--- src/rtl/exc_int_controller.sv ---
// ============================================================================
// Module  : exc_int_controller
// Purpose : Exception/interrupt arbitration ahead of CP0. Builds CP0 write
//           ports and a registered one-cycle fetch redirect with flush.
//           Define EXC_INT_SYNC_EN to pass hw_int through a 2-flop synchronizer.
// Rev     : 1.0  initial release
// ============================================================================
`default_nettype none

module exc_int_controller #(
    parameter logic [31:0] HANDLER_ADDR = 32'h0000_4180,
    parameter int          HW_INT_W     = 6
) (
    input  logic                clk,
    input  logic                reset,
    input  logic [HW_INT_W-1:0] hw_int,
    input  logic                exc_valid,
    input  logic [4:0]          exc_code,
    input  logic [31:0]         exc_pc,
    input  logic                exc_bd,
    input  logic                eret,
    input  logic                mtc0_en,
    input  logic [4:0]          mtc0_addr,
    input  logic [31:0]         mtc0_data,
    input  logic [31:0]         SR_value,
    input  logic [31:0]         Cause_value,
    input  logic [31:0]         EPC_value,
    output logic [31:0]         SR_input,
    output logic                SR_enable,
    output logic [31:0]         Cause_input,
    output logic                Cause_enable,
    output logic [31:0]         EPC_input,
    output logic                EPC_enable,
    output logic                flush,
    output logic                redirect_valid,
    output logic [31:0]         redirect_pc,
    output logic                int_pending
);

    localparam logic [4:0] c_ADDR_SR    = 5'd12;
    localparam logic [4:0] c_ADDR_CAUSE = 5'd13;
    localparam logic [4:0] c_ADDR_EPC   = 5'd14;

    typedef enum logic [0:0] {
        ST_RUN      = 1'b0,
        ST_REDIRECT = 1'b1
    } state_t;

    state_t              r_state;
    state_t              w_next_state;
    logic [31:0]         r_redirect_pc;
    logic [31:0]         w_next_pc;
    logic                w_load_pc;
    logic                w_flush;
    logic                w_entry;
    logic                w_pending;
    logic [HW_INT_W-1:0] w_ip;

`ifdef EXC_INT_SYNC_EN
    logic [HW_INT_W-1:0] r_sync1;
    logic [HW_INT_W-1:0] r_sync2;

    always_ff @(posedge clk or negedge reset) begin
        if (!reset) begin
            r_sync1 <= '0;
            r_sync2 <= '0;
        end else begin
            r_sync1 <= hw_int;
            r_sync2 <= r_sync1;
        end
    end

    assign w_ip = r_sync2;
`else
    assign w_ip = hw_int;
`endif

    assign w_pending = SR_value[0] & ~SR_value[1] & (|(w_ip & SR_value[10 +: HW_INT_W]));

    always_ff @(posedge clk or negedge reset) begin
        if (!reset) begin
            r_state       <= ST_RUN;
            r_redirect_pc <= '0;
        end else begin
            r_state <= w_next_state;
            if (w_load_pc) begin
                r_redirect_pc <= w_next_pc;
            end
        end
    end

    always_comb begin
        SR_input     = SR_value;
        SR_enable    = 1'b0;
        Cause_input  = Cause_value;
        Cause_enable = 1'b0;
        EPC_input    = EPC_value;
        EPC_enable   = 1'b0;
        w_flush      = 1'b0;
        w_entry      = 1'b0;
        w_load_pc    = 1'b0;
        w_next_pc    = r_redirect_pc;
        w_next_state = ST_RUN;

        if (reset) begin
            if (r_state == ST_RUN) begin
                // Interrupt outranks the exception; both share the entry path.
                if (w_pending || exc_valid) begin
                    w_entry      = 1'b1;
                    EPC_input    = (exc_pc & ~32'd3) - (exc_bd ? 32'd4 : 32'd0);
                    Cause_input  = {exc_bd, Cause_value[30:16], w_ip, Cause_value[9:7],
                                    (w_pending ? 5'd0 : exc_code), 2'b00};
                    SR_input     = SR_value | 32'h2;
                    EPC_enable   = 1'b1;
                    Cause_enable = 1'b1;
                    SR_enable    = 1'b1;
                    w_flush      = 1'b1;
                    w_load_pc    = 1'b1;
                    w_next_pc    = HANDLER_ADDR;
                    w_next_state = ST_REDIRECT;
                end else if (eret) begin
                    SR_input     = SR_value & ~32'h2;
                    SR_enable    = 1'b1;
                    w_flush      = 1'b1;
                    w_load_pc    = 1'b1;
                    w_next_pc    = EPC_value;
                    w_next_state = ST_REDIRECT;
                end else if (mtc0_en) begin
                    case (mtc0_addr)
                        c_ADDR_SR: begin
                            SR_input  = mtc0_data;
                            SR_enable = 1'b1;
                        end
                        c_ADDR_CAUSE: begin
                            Cause_input[9:8] = mtc0_data[9:8];
                            Cause_enable     = 1'b1;
                        end
                        c_ADDR_EPC: begin
                            EPC_input  = mtc0_data;
                            EPC_enable = 1'b1;
                        end
                        default: ;
                    endcase
                end
            end

            // IP mirroring merges with any software Cause write already staged.
            if (!w_entry && (w_ip != Cause_value[10 +: HW_INT_W])) begin
                Cause_input[10 +: HW_INT_W] = w_ip;
                Cause_enable                = 1'b1;
            end
        end
    end

    assign redirect_valid = (r_state == ST_REDIRECT);
    assign flush          = w_flush | redirect_valid;
    assign redirect_pc    = r_redirect_pc;
    assign int_pending    = reset & w_pending;

endmodule

`default_nettype wire
--- config.mk ---
export PLATFORM = asap7
export DESIGN_NAME = exc_int_controller
export DESIGN_NICKNAME = d
export VERILOG_FILES = /design/src/rtl/exc_int_controller.sv
export SDC_FILE = /design/constraint.sdc
export NUM_CORES = 1
export LEC_CHECK = 0
export BUFFER_PORTS_ARGS = -buffer_cell BUFx2_ASAP7_75t_R
export CAP_MARGIN = 20
export CORE_ASPECT_RATIO = 0.9
export CORE_MARGIN = 1
export CORE_UTILIZATION = 40
export CORNER = WC
export DETAILED_ROUTE_END_ITERATION = 10
export PLACE_DENSITY = 0.78
export SYNTH_ARGS = -nofsm -noshare
export SYNTH_HDL_FRONTEND = slang
export SYNTH_SLANG_ARGS = --single-unit
--- constraint.sdc ---
# times in ps, capacitances in fF
create_clock -name clk -period 700 [get_ports clk]
set_input_delay 35 -clock clk [delete_from_list [all_inputs] [get_ports clk]]
set_output_delay 35 -clock clk [all_outputs]
set_load 0.5 [all_outputs]
==> reports/results.tsv, run 1 <==
stage	metric	value	unit
logic_synthesis	synthesis.area	55.4	sq um
job	cap_violations	0	
outcome	status	finished, final reports clean	
critical_path	crit_type	flop to output pin	
critical_path	rrSetupSlack	187	ps
sta	worst_slew_pin_slew	219	ps
drt	m3WireLength	933	um
drt	wl_m2	743	um
pwr	p_per_area	1930	nW/um^2
floorplan	num_rows	41	
critical_path	r2r_end	redirect_pc[10]	
grt	grt_pass1_wl	3170	um
layout	design_area	77.7	sq um
drt	routed-via-count	6288	
placement	gp_congestion	0.601	
cts	cts_tree	built	
floorplan	core	137	sq um
layout	post_route_cells_drive_above_1_share	60.6	%
grt	grt_usage	13.2	%
logic_synthesis	synth-seq-area-share	22.6	%
logic_synthesis	syn_inst	483	
grt	grt_overflow_total	0	
drt	drt_iter0_drc	135	
logic_synthesis	yosys_warnings	1	
critical_path	crit_end	EPC_input[18]	
cts	post_cts_resized	0	
placement	io_buffers	281	
sta	setup_tns	0	ps
logic_synthesis	yosys.cell_types.count	35	
sta	period_minus_slack	629	ps
placement	dpl_cell_area	74.4	sq um
drt	wl_per_cell	2.54	um
critical_path	reg2reg_depth	5	
grt	grt_max_degree	37	
sta	slew_headroom	31.6	%
worst_hold_path	hold_depth	3	
drt	route.detailed.drc	0	
floorplan	fp.dieH	13.2	um
layout	final_common_cell	BUFx2	
cts	clk_latency	81	ps
critical_path	worstSetupStartpointType	flop	
worst_hold_path	hold_class	primary input to flop	
grt	grt_pass1_vias	5987	
critical_path	arrival	594	ps
drt	viasPerCell	7.41	
logic_synthesis	syn_area_per_cell	0.115	sq um
logic_synthesis	async_flop_share	100	%
layout	area_growth	40.2	%
floorplan	io_pins	316	
pwr	leakagePower	805	nW
drt	ant_nets	0	
floorplan	initial_core_util	40.5	%
sta	max_freq	1590	MHz
layout	antennaDiodeCount	0	
placement	hpwl	1690	um
critical_path	worstReg2RegStart	redirect_valid	
cts	h-tree-depth	2	
sta	clock-skew-final	5.59	ps
critical_path	end_kind	output pin	
cts	clk_pin_slew	35	ps
drt	wl	2160	um
sta	min_period_over_period	89.9	%
cts	clock_sinks	33	
sta	rsz0062_at_grt	no	
cts	clockBufferDepth	2	
pwr	ir_worst_vdd	0.673	mV
floorplan	die_w	14.4	um
floorplan	dieArea	190	sq um
critical_path	required	665	ps
drt	firstDrtPassIters	4	
logic_synthesis	synth_seq_cells	33	
sta	setup_violations	0	
critical_path	critPathMaxFanout	23	
cts	clockRootBuffer	BUFx4	
sta	finalMaxSlewViolations	0	
critical_path	crit_path_start	redirect_valid	
layout	final_cell_mix	326 x BUFx2, 55 x AO21x1, 51 x INVx1	
drt	dr_wl_m4	306	um
logic_synthesis	ys.flop_type	DFFASRHQNx1	
layout	layout.nets	949	
cts	cts-buffers-inserted	5	
sta	finalHoldViolations	0	
==> sequential cells by signal, summed over array words and instances, names as in the netlist <==
| signal | flops |
|---|---|
| redirect_pc | 32 |
| redirect_valid | 1 |
==> how the worst min path moves through the flow <==
stage            startpoint               to  slack (ps)
3_3_place_gp          reset  redirect_pc[14]          62
3_5_place_dp          reset  redirect_pc[14]          64
6_report       EPC_value[9]   redirect_pc[9]          12
2_1_floorplan         reset   redirect_pc[0]           7
4_1_cts        EPC_value[9]   redirect_pc[9]          11
5_1_grt        EPC_value[0]   redirect_pc[0]           9
==> per-layer routing <==
metal	track usage, %	vias up	share of wire, %
M7	0	-	0
M3	25.0	641	43
M1	-	2227	-
M5	6.28	8	8.0
M6	0.0977	0	0
M2	28.2	3220	34
M4	5.53	192	14
==> cell usage after synthesis (2+ instances only) <==
cell type    number  share of area [%]
AO32x1           40                8.4
AO222x2           2               0.63
OR4x1            14                2.6
OA31x2            2               0.79
OR2x2             6               0.95
INVx1            51                4.0
OR5x1             3               0.63
AND2x2           50                7.9
AO21x1           55                8.7
AOI22x1           2               0.53
BUFx2            80                 11
AO221x1           3               0.79
OR5x2             4               0.95
NAND2x1          10                1.6
AND4x1            2               0.37
BUFx6f            2               0.53
OA222x2           3               0.95
XNOR2x2          17                4.9
OR4x2             5                1.1
XOR2x2           11                3.2
NOR2x1            8                1.3
OA211x2           2               0.42
AO22x1            5                1.2
OAI21x1           5                1.1
OR3x1            22                3.5
OA22x2           20                5.3
DFFASRHQNx1      33                 23
AND3x1           12                1.9
OA21x2            8                1.5
==> metrics by stage <==
step	instances	util (%)	power [mW]	hold WS, ps	setup slack (ps)
2_1_floorplan	515	-	0.0847	6.75	168
4_1_cts	849	56.7	0.150	11.0	74.1
5_1_grt	849	56.7	0.155	8.99	45.9
3_5_place_dp	808	54.4	0.117	63.6	113
3_3_place_gp	808	54.4	0.116	62.2	115
6_report	849	56.7	0.150	12.2	71.0
==> repair_timing <==
item | in CTS | in global routing
setup endpoints to repair | 0 | 0
setup buffers | 0 | 0
hold buffers | 34 | 0
hold endpoints to repair | 45 | 0
==> kinds of logic after synthesis <==
group           synth area share, %
flops                          22.6
xor+xnor                       8.42
simple gates                   23.6
buf+inv                        15.1
compound gates                 30.2
other cells                  0.0790
==> critical path: stages, from the launching register on <==
cell and delay (ps):
DFFASRHQNx1 123, NAND2x1 41, BUFx2 86, AO21x1 49, INVx1 79, OA21x2 67, OA21x2 28, BUFx2 31
==> final cells by class <==
class,count,area [sq um]
clock inverters,1,0.0875
repair buffers,327,23.9
fillers,757,59.2
well taps,82,2.39
inverters,51,2.23
clock buffers,6,0.685
tie cells,33,1.44
flip-flops and latches,33,12.5
multi-input cells,316,34.5
==> report_power, final <==
| part | internal [mW] | leakage (nW) | switching, mW | total (mW) |
|---|---|---|---|---|
| clock network | 0.0144 | 13.0 | 0.0158 | 0.0303 |
| registers | 0.0363 | 66.8 | 0.00193 | 0.0383 |
| logic | 0.0452 | 725 | 0.0351 | 0.0810 |
No activity file was read; power rests on OpenSTA's default activity.
==> run 2: changes to the inputs <==
--- a/config.mk
+++ b/config.mk
@@ -7,12 +7,14 @@
 export LEC_CHECK = 0
 export BUFFER_PORTS_ARGS = -buffer_cell BUFx2_ASAP7_75t_R
 export CAP_MARGIN = 20
+export CELL_PAD_IN_SITES_DETAIL_PLACEMENT = 0
+export CELL_PAD_IN_SITES_GLOBAL_PLACEMENT = 1
 export CORE_ASPECT_RATIO = 0.9
 export CORE_MARGIN = 1
-export CORE_UTILIZATION = 40
+export CORE_UTILIZATION = 30
 export CORNER = WC
 export DETAILED_ROUTE_END_ITERATION = 10
-export PLACE_DENSITY = 0.78
+export PLACE_DENSITY = 0.82
 export SYNTH_ARGS = -nofsm -noshare
 export SYNTH_HDL_FRONTEND = slang
 export SYNTH_SLANG_ARGS = --single-unit
==> constraint.sdc (replaced) <==
# times in ps, capacitances in fF
create_clock -name clk -period 610 [get_ports clk]
set_input_delay 30.5 -clock clk [delete_from_list [all_inputs] [get_ports clk]]
set_output_delay 30.5 -clock clk [all_outputs]
set_load 0.5 [all_outputs]
==> run 2 against run 1 <==
  * Combinational power grew 15%
  * Cell count grew 1.6%
  * Non-clock buffer count grew 1
  * Die area grew 28%
  * Core utilization shrank 13 points
  * Clock power grew 18%
  * Clock skew shrank 0.98 ps
  * Cell area grew 0.86%
  * Hold slack lost 5.0 ps
  * Setup slack lost 37 ps
  * Register-to-register slack lost 62 ps
  * Critical path type unchanged
==> reports/results.tsv, run 2 (synthesized netlist as in run 1, its figures left out) <==
stage	metric	value	unit	change
job	cap_violations	0		unchanged
floorplan	dieArea	243	sq um	+28%
outcome	status	finished, final reports clean		
cts	cts_tree	built		
grt	grtUsagem2	23.0	%	-5.3 points
drt	wl	2190	um	+1.5%
layout	area_growth	41.5	%	
cts	h-tree-depth	2		unchanged
worst_hold_path	hold_start	EPC_value[23]		
layout	antennaDiodeCount	0		unchanged
pwr	p_total	0.173	mW	+15%
pwr	ir_worst_vdd	0.830	mV	+23%
drt	routed-via-count	6060		-3.6%
layout	fin_util	43.3	%	-13 points
sta	max_freq	1740	MHz	
sta	setup_tns	0	ps	unchanged
critical_path	required	580	ps	-86 ps
floorplan	die_w	16.3	um	+13%
critical_path	crit_path_start	redirect_valid		
worst_hold_path	hold_class	primary input to flop		
floorplan	core	181	sq um	+32%
sta	min_period_over_period	94.4	%	
sta	clock-skew-final	4.61	ps	-0.978 ps
floorplan	num_rows	47		+15%
placement	io_buffers	281		unchanged
drt	viasPerCell	7.02		-5.2%
pwr	p_per_area	2200	nW/um^2	+14%
layout	post_route_cells_drive_above_1_share	60.9	%	+0.23 points
critical_path	critPathMaxFanout	26		+13%
grt	grt_max_degree	37		unchanged
critical_path	worstReg2RegStart	redirect_valid		
sta	finalHoldViolations	0		unchanged
cts	clk_latency	82	ps	about the same
sta	slew_headroom	31.8	%	+0.13 points
floorplan	fp.dieH	14.9	um	+13%
drt	firstDrtPassIters	4		unchanged
cts	clockBufferDepth	2		unchanged
critical_path	crit_type	flop to output pin		
critical_path	worstSetupStartpointType	flop		
cts	cts-buffers-inserted	5		unchanged
grt	grt_util_m3	17.6	%	-7.4 points
cts	clockRootBuffer	BUFx4		
grt	grt.busiest_layer	M2		
grt	grt_pass1_vias	5607		-6.3%
grt	grtUsagem4	6.06	%	+0.53 points
pwr	leakagePower	812	nW	+0.85%
grt	grt_overflow_total	0		unchanged
placement	hpwl	1750	um	+3.5%
floorplan	initial_core_util	30.6	%	-9.8 points
layout	largest_reg_flops	32		unchanged
placement	gp_congestion	0.582		-3.2%
drt	drt_iter0_drc	151		+12%
floorplan	io_pins	316		unchanged
layout	final_common_cell	BUFx2		
drt	wl_per_cell	2.54	um	-0.16%
cts	clock_sinks	33		unchanged
sta	setup_violations	0		unchanged
sta	worst_slew_pin_slew	218	ps	-0.411 ps
placement	dpl_cell_area	74.9	sq um	+0.67%
drt	route.detailed.drc	0		unchanged
critical_path	arrival	545	ps	-49 ps
sta	period_minus_slack	576	ps	
grt	grt_pass1_wl	3160	um	-0.54%
sta	finalMaxSlewViolations	0		unchanged
sta	rsz0062_at_grt	no		
layout	final_cell_mix	327 x BUFx2, 55 x AO21x1, 51 x INVx1		
critical_path	end_kind	output pin		
grt	grt_usage	10.6	%	-2.6 points
drt	ant_nets	0		unchanged
layout	layout.nets	950		+0.11%
layout	design_area	78.4	sq um	+0.86%
cts	clk_pin_slew	32	ps	-3 ps
## run 2: cell types whose count changed in the layout (fill, tap and decap cells not counted)
cell	previous run	this run
AND3x1	12	11
AND3x4	0	1
BUFx2	326	327
BUFx6f	0	1
INVx3	0	1
INVx4	1	0
## run 2: worst paths after layout
kind,end,slack (ps),cells past startpoint
worst min register to register,redirect_pc[6],99,2
worst max-delay path,SR_input[25],34,7
worst max register to register,redirect_pc[16],125,5
max in group asynchronous,redirect_pc[23],491,3
worst min-delay path,redirect_pc[23],7,3
min in group asynchronous,redirect_valid,27,3
## run 2: critical path, cell delays in order, from the launching register on
cell and delay [ps]:
DFFASRHQNx1 118, NAND2x1 31, OR4x1 67, OR3x1 74, BUFx6f 53, AND2x2 43, AO21x1 35, BUFx2 30
## run 2: report_power, final
part	total (mW)	switching, mW	internal, mW
registers	0.0440	0.00220	0.0417
logic	0.0928	0.0401	0.0520
clock network	0.0358	0.0181	0.0176
## run 2: timing repair
item,in CTS,in global routing
hold buffers,34,0
resized for setup,1,1
hold endpoints to repair,33,0
setup buffers,0,0
pin swaps,0,0
endpoints found under the setup margin,1,1
## run 2: metal layers
| layer | vias up | routed length, um |
|---|---|---|
| M1 | 2231 | - |
| M2 | 3129 | 800 |
| M3 | 518 | 870 |
| M4 | 178 | 320 |
| M5 | 4 | 197 |
| M6 | 0 | 0 |
| M7 | - | 0 |
## run 2: layout make-up
type | instances | area, sq um
Clock inverter | 1 | 0.0729
Clock buffer | 7 | 0.758
Timing Repair Buffer | 328 | 24.0
Fill cell | 1020 | 103
Multi-Input combinational cell | 316 | 34.6
Sequential cell | 33 | 12.5
Tap cell | 94 | 2.74
Inverter | 51 | 2.23
Tie cell | 33 | 1.44
## run 2: metrics by stage
step	hold WS, ps	cells	setup WS, ps
global route	1.57	863	16.2
global placement	46.9	821	52.3
detailed placement	46.5	821	47.9
finish	7.19	863	34.3
CTS	4.53	863	12.1
floorplan	2.25	515	87.1
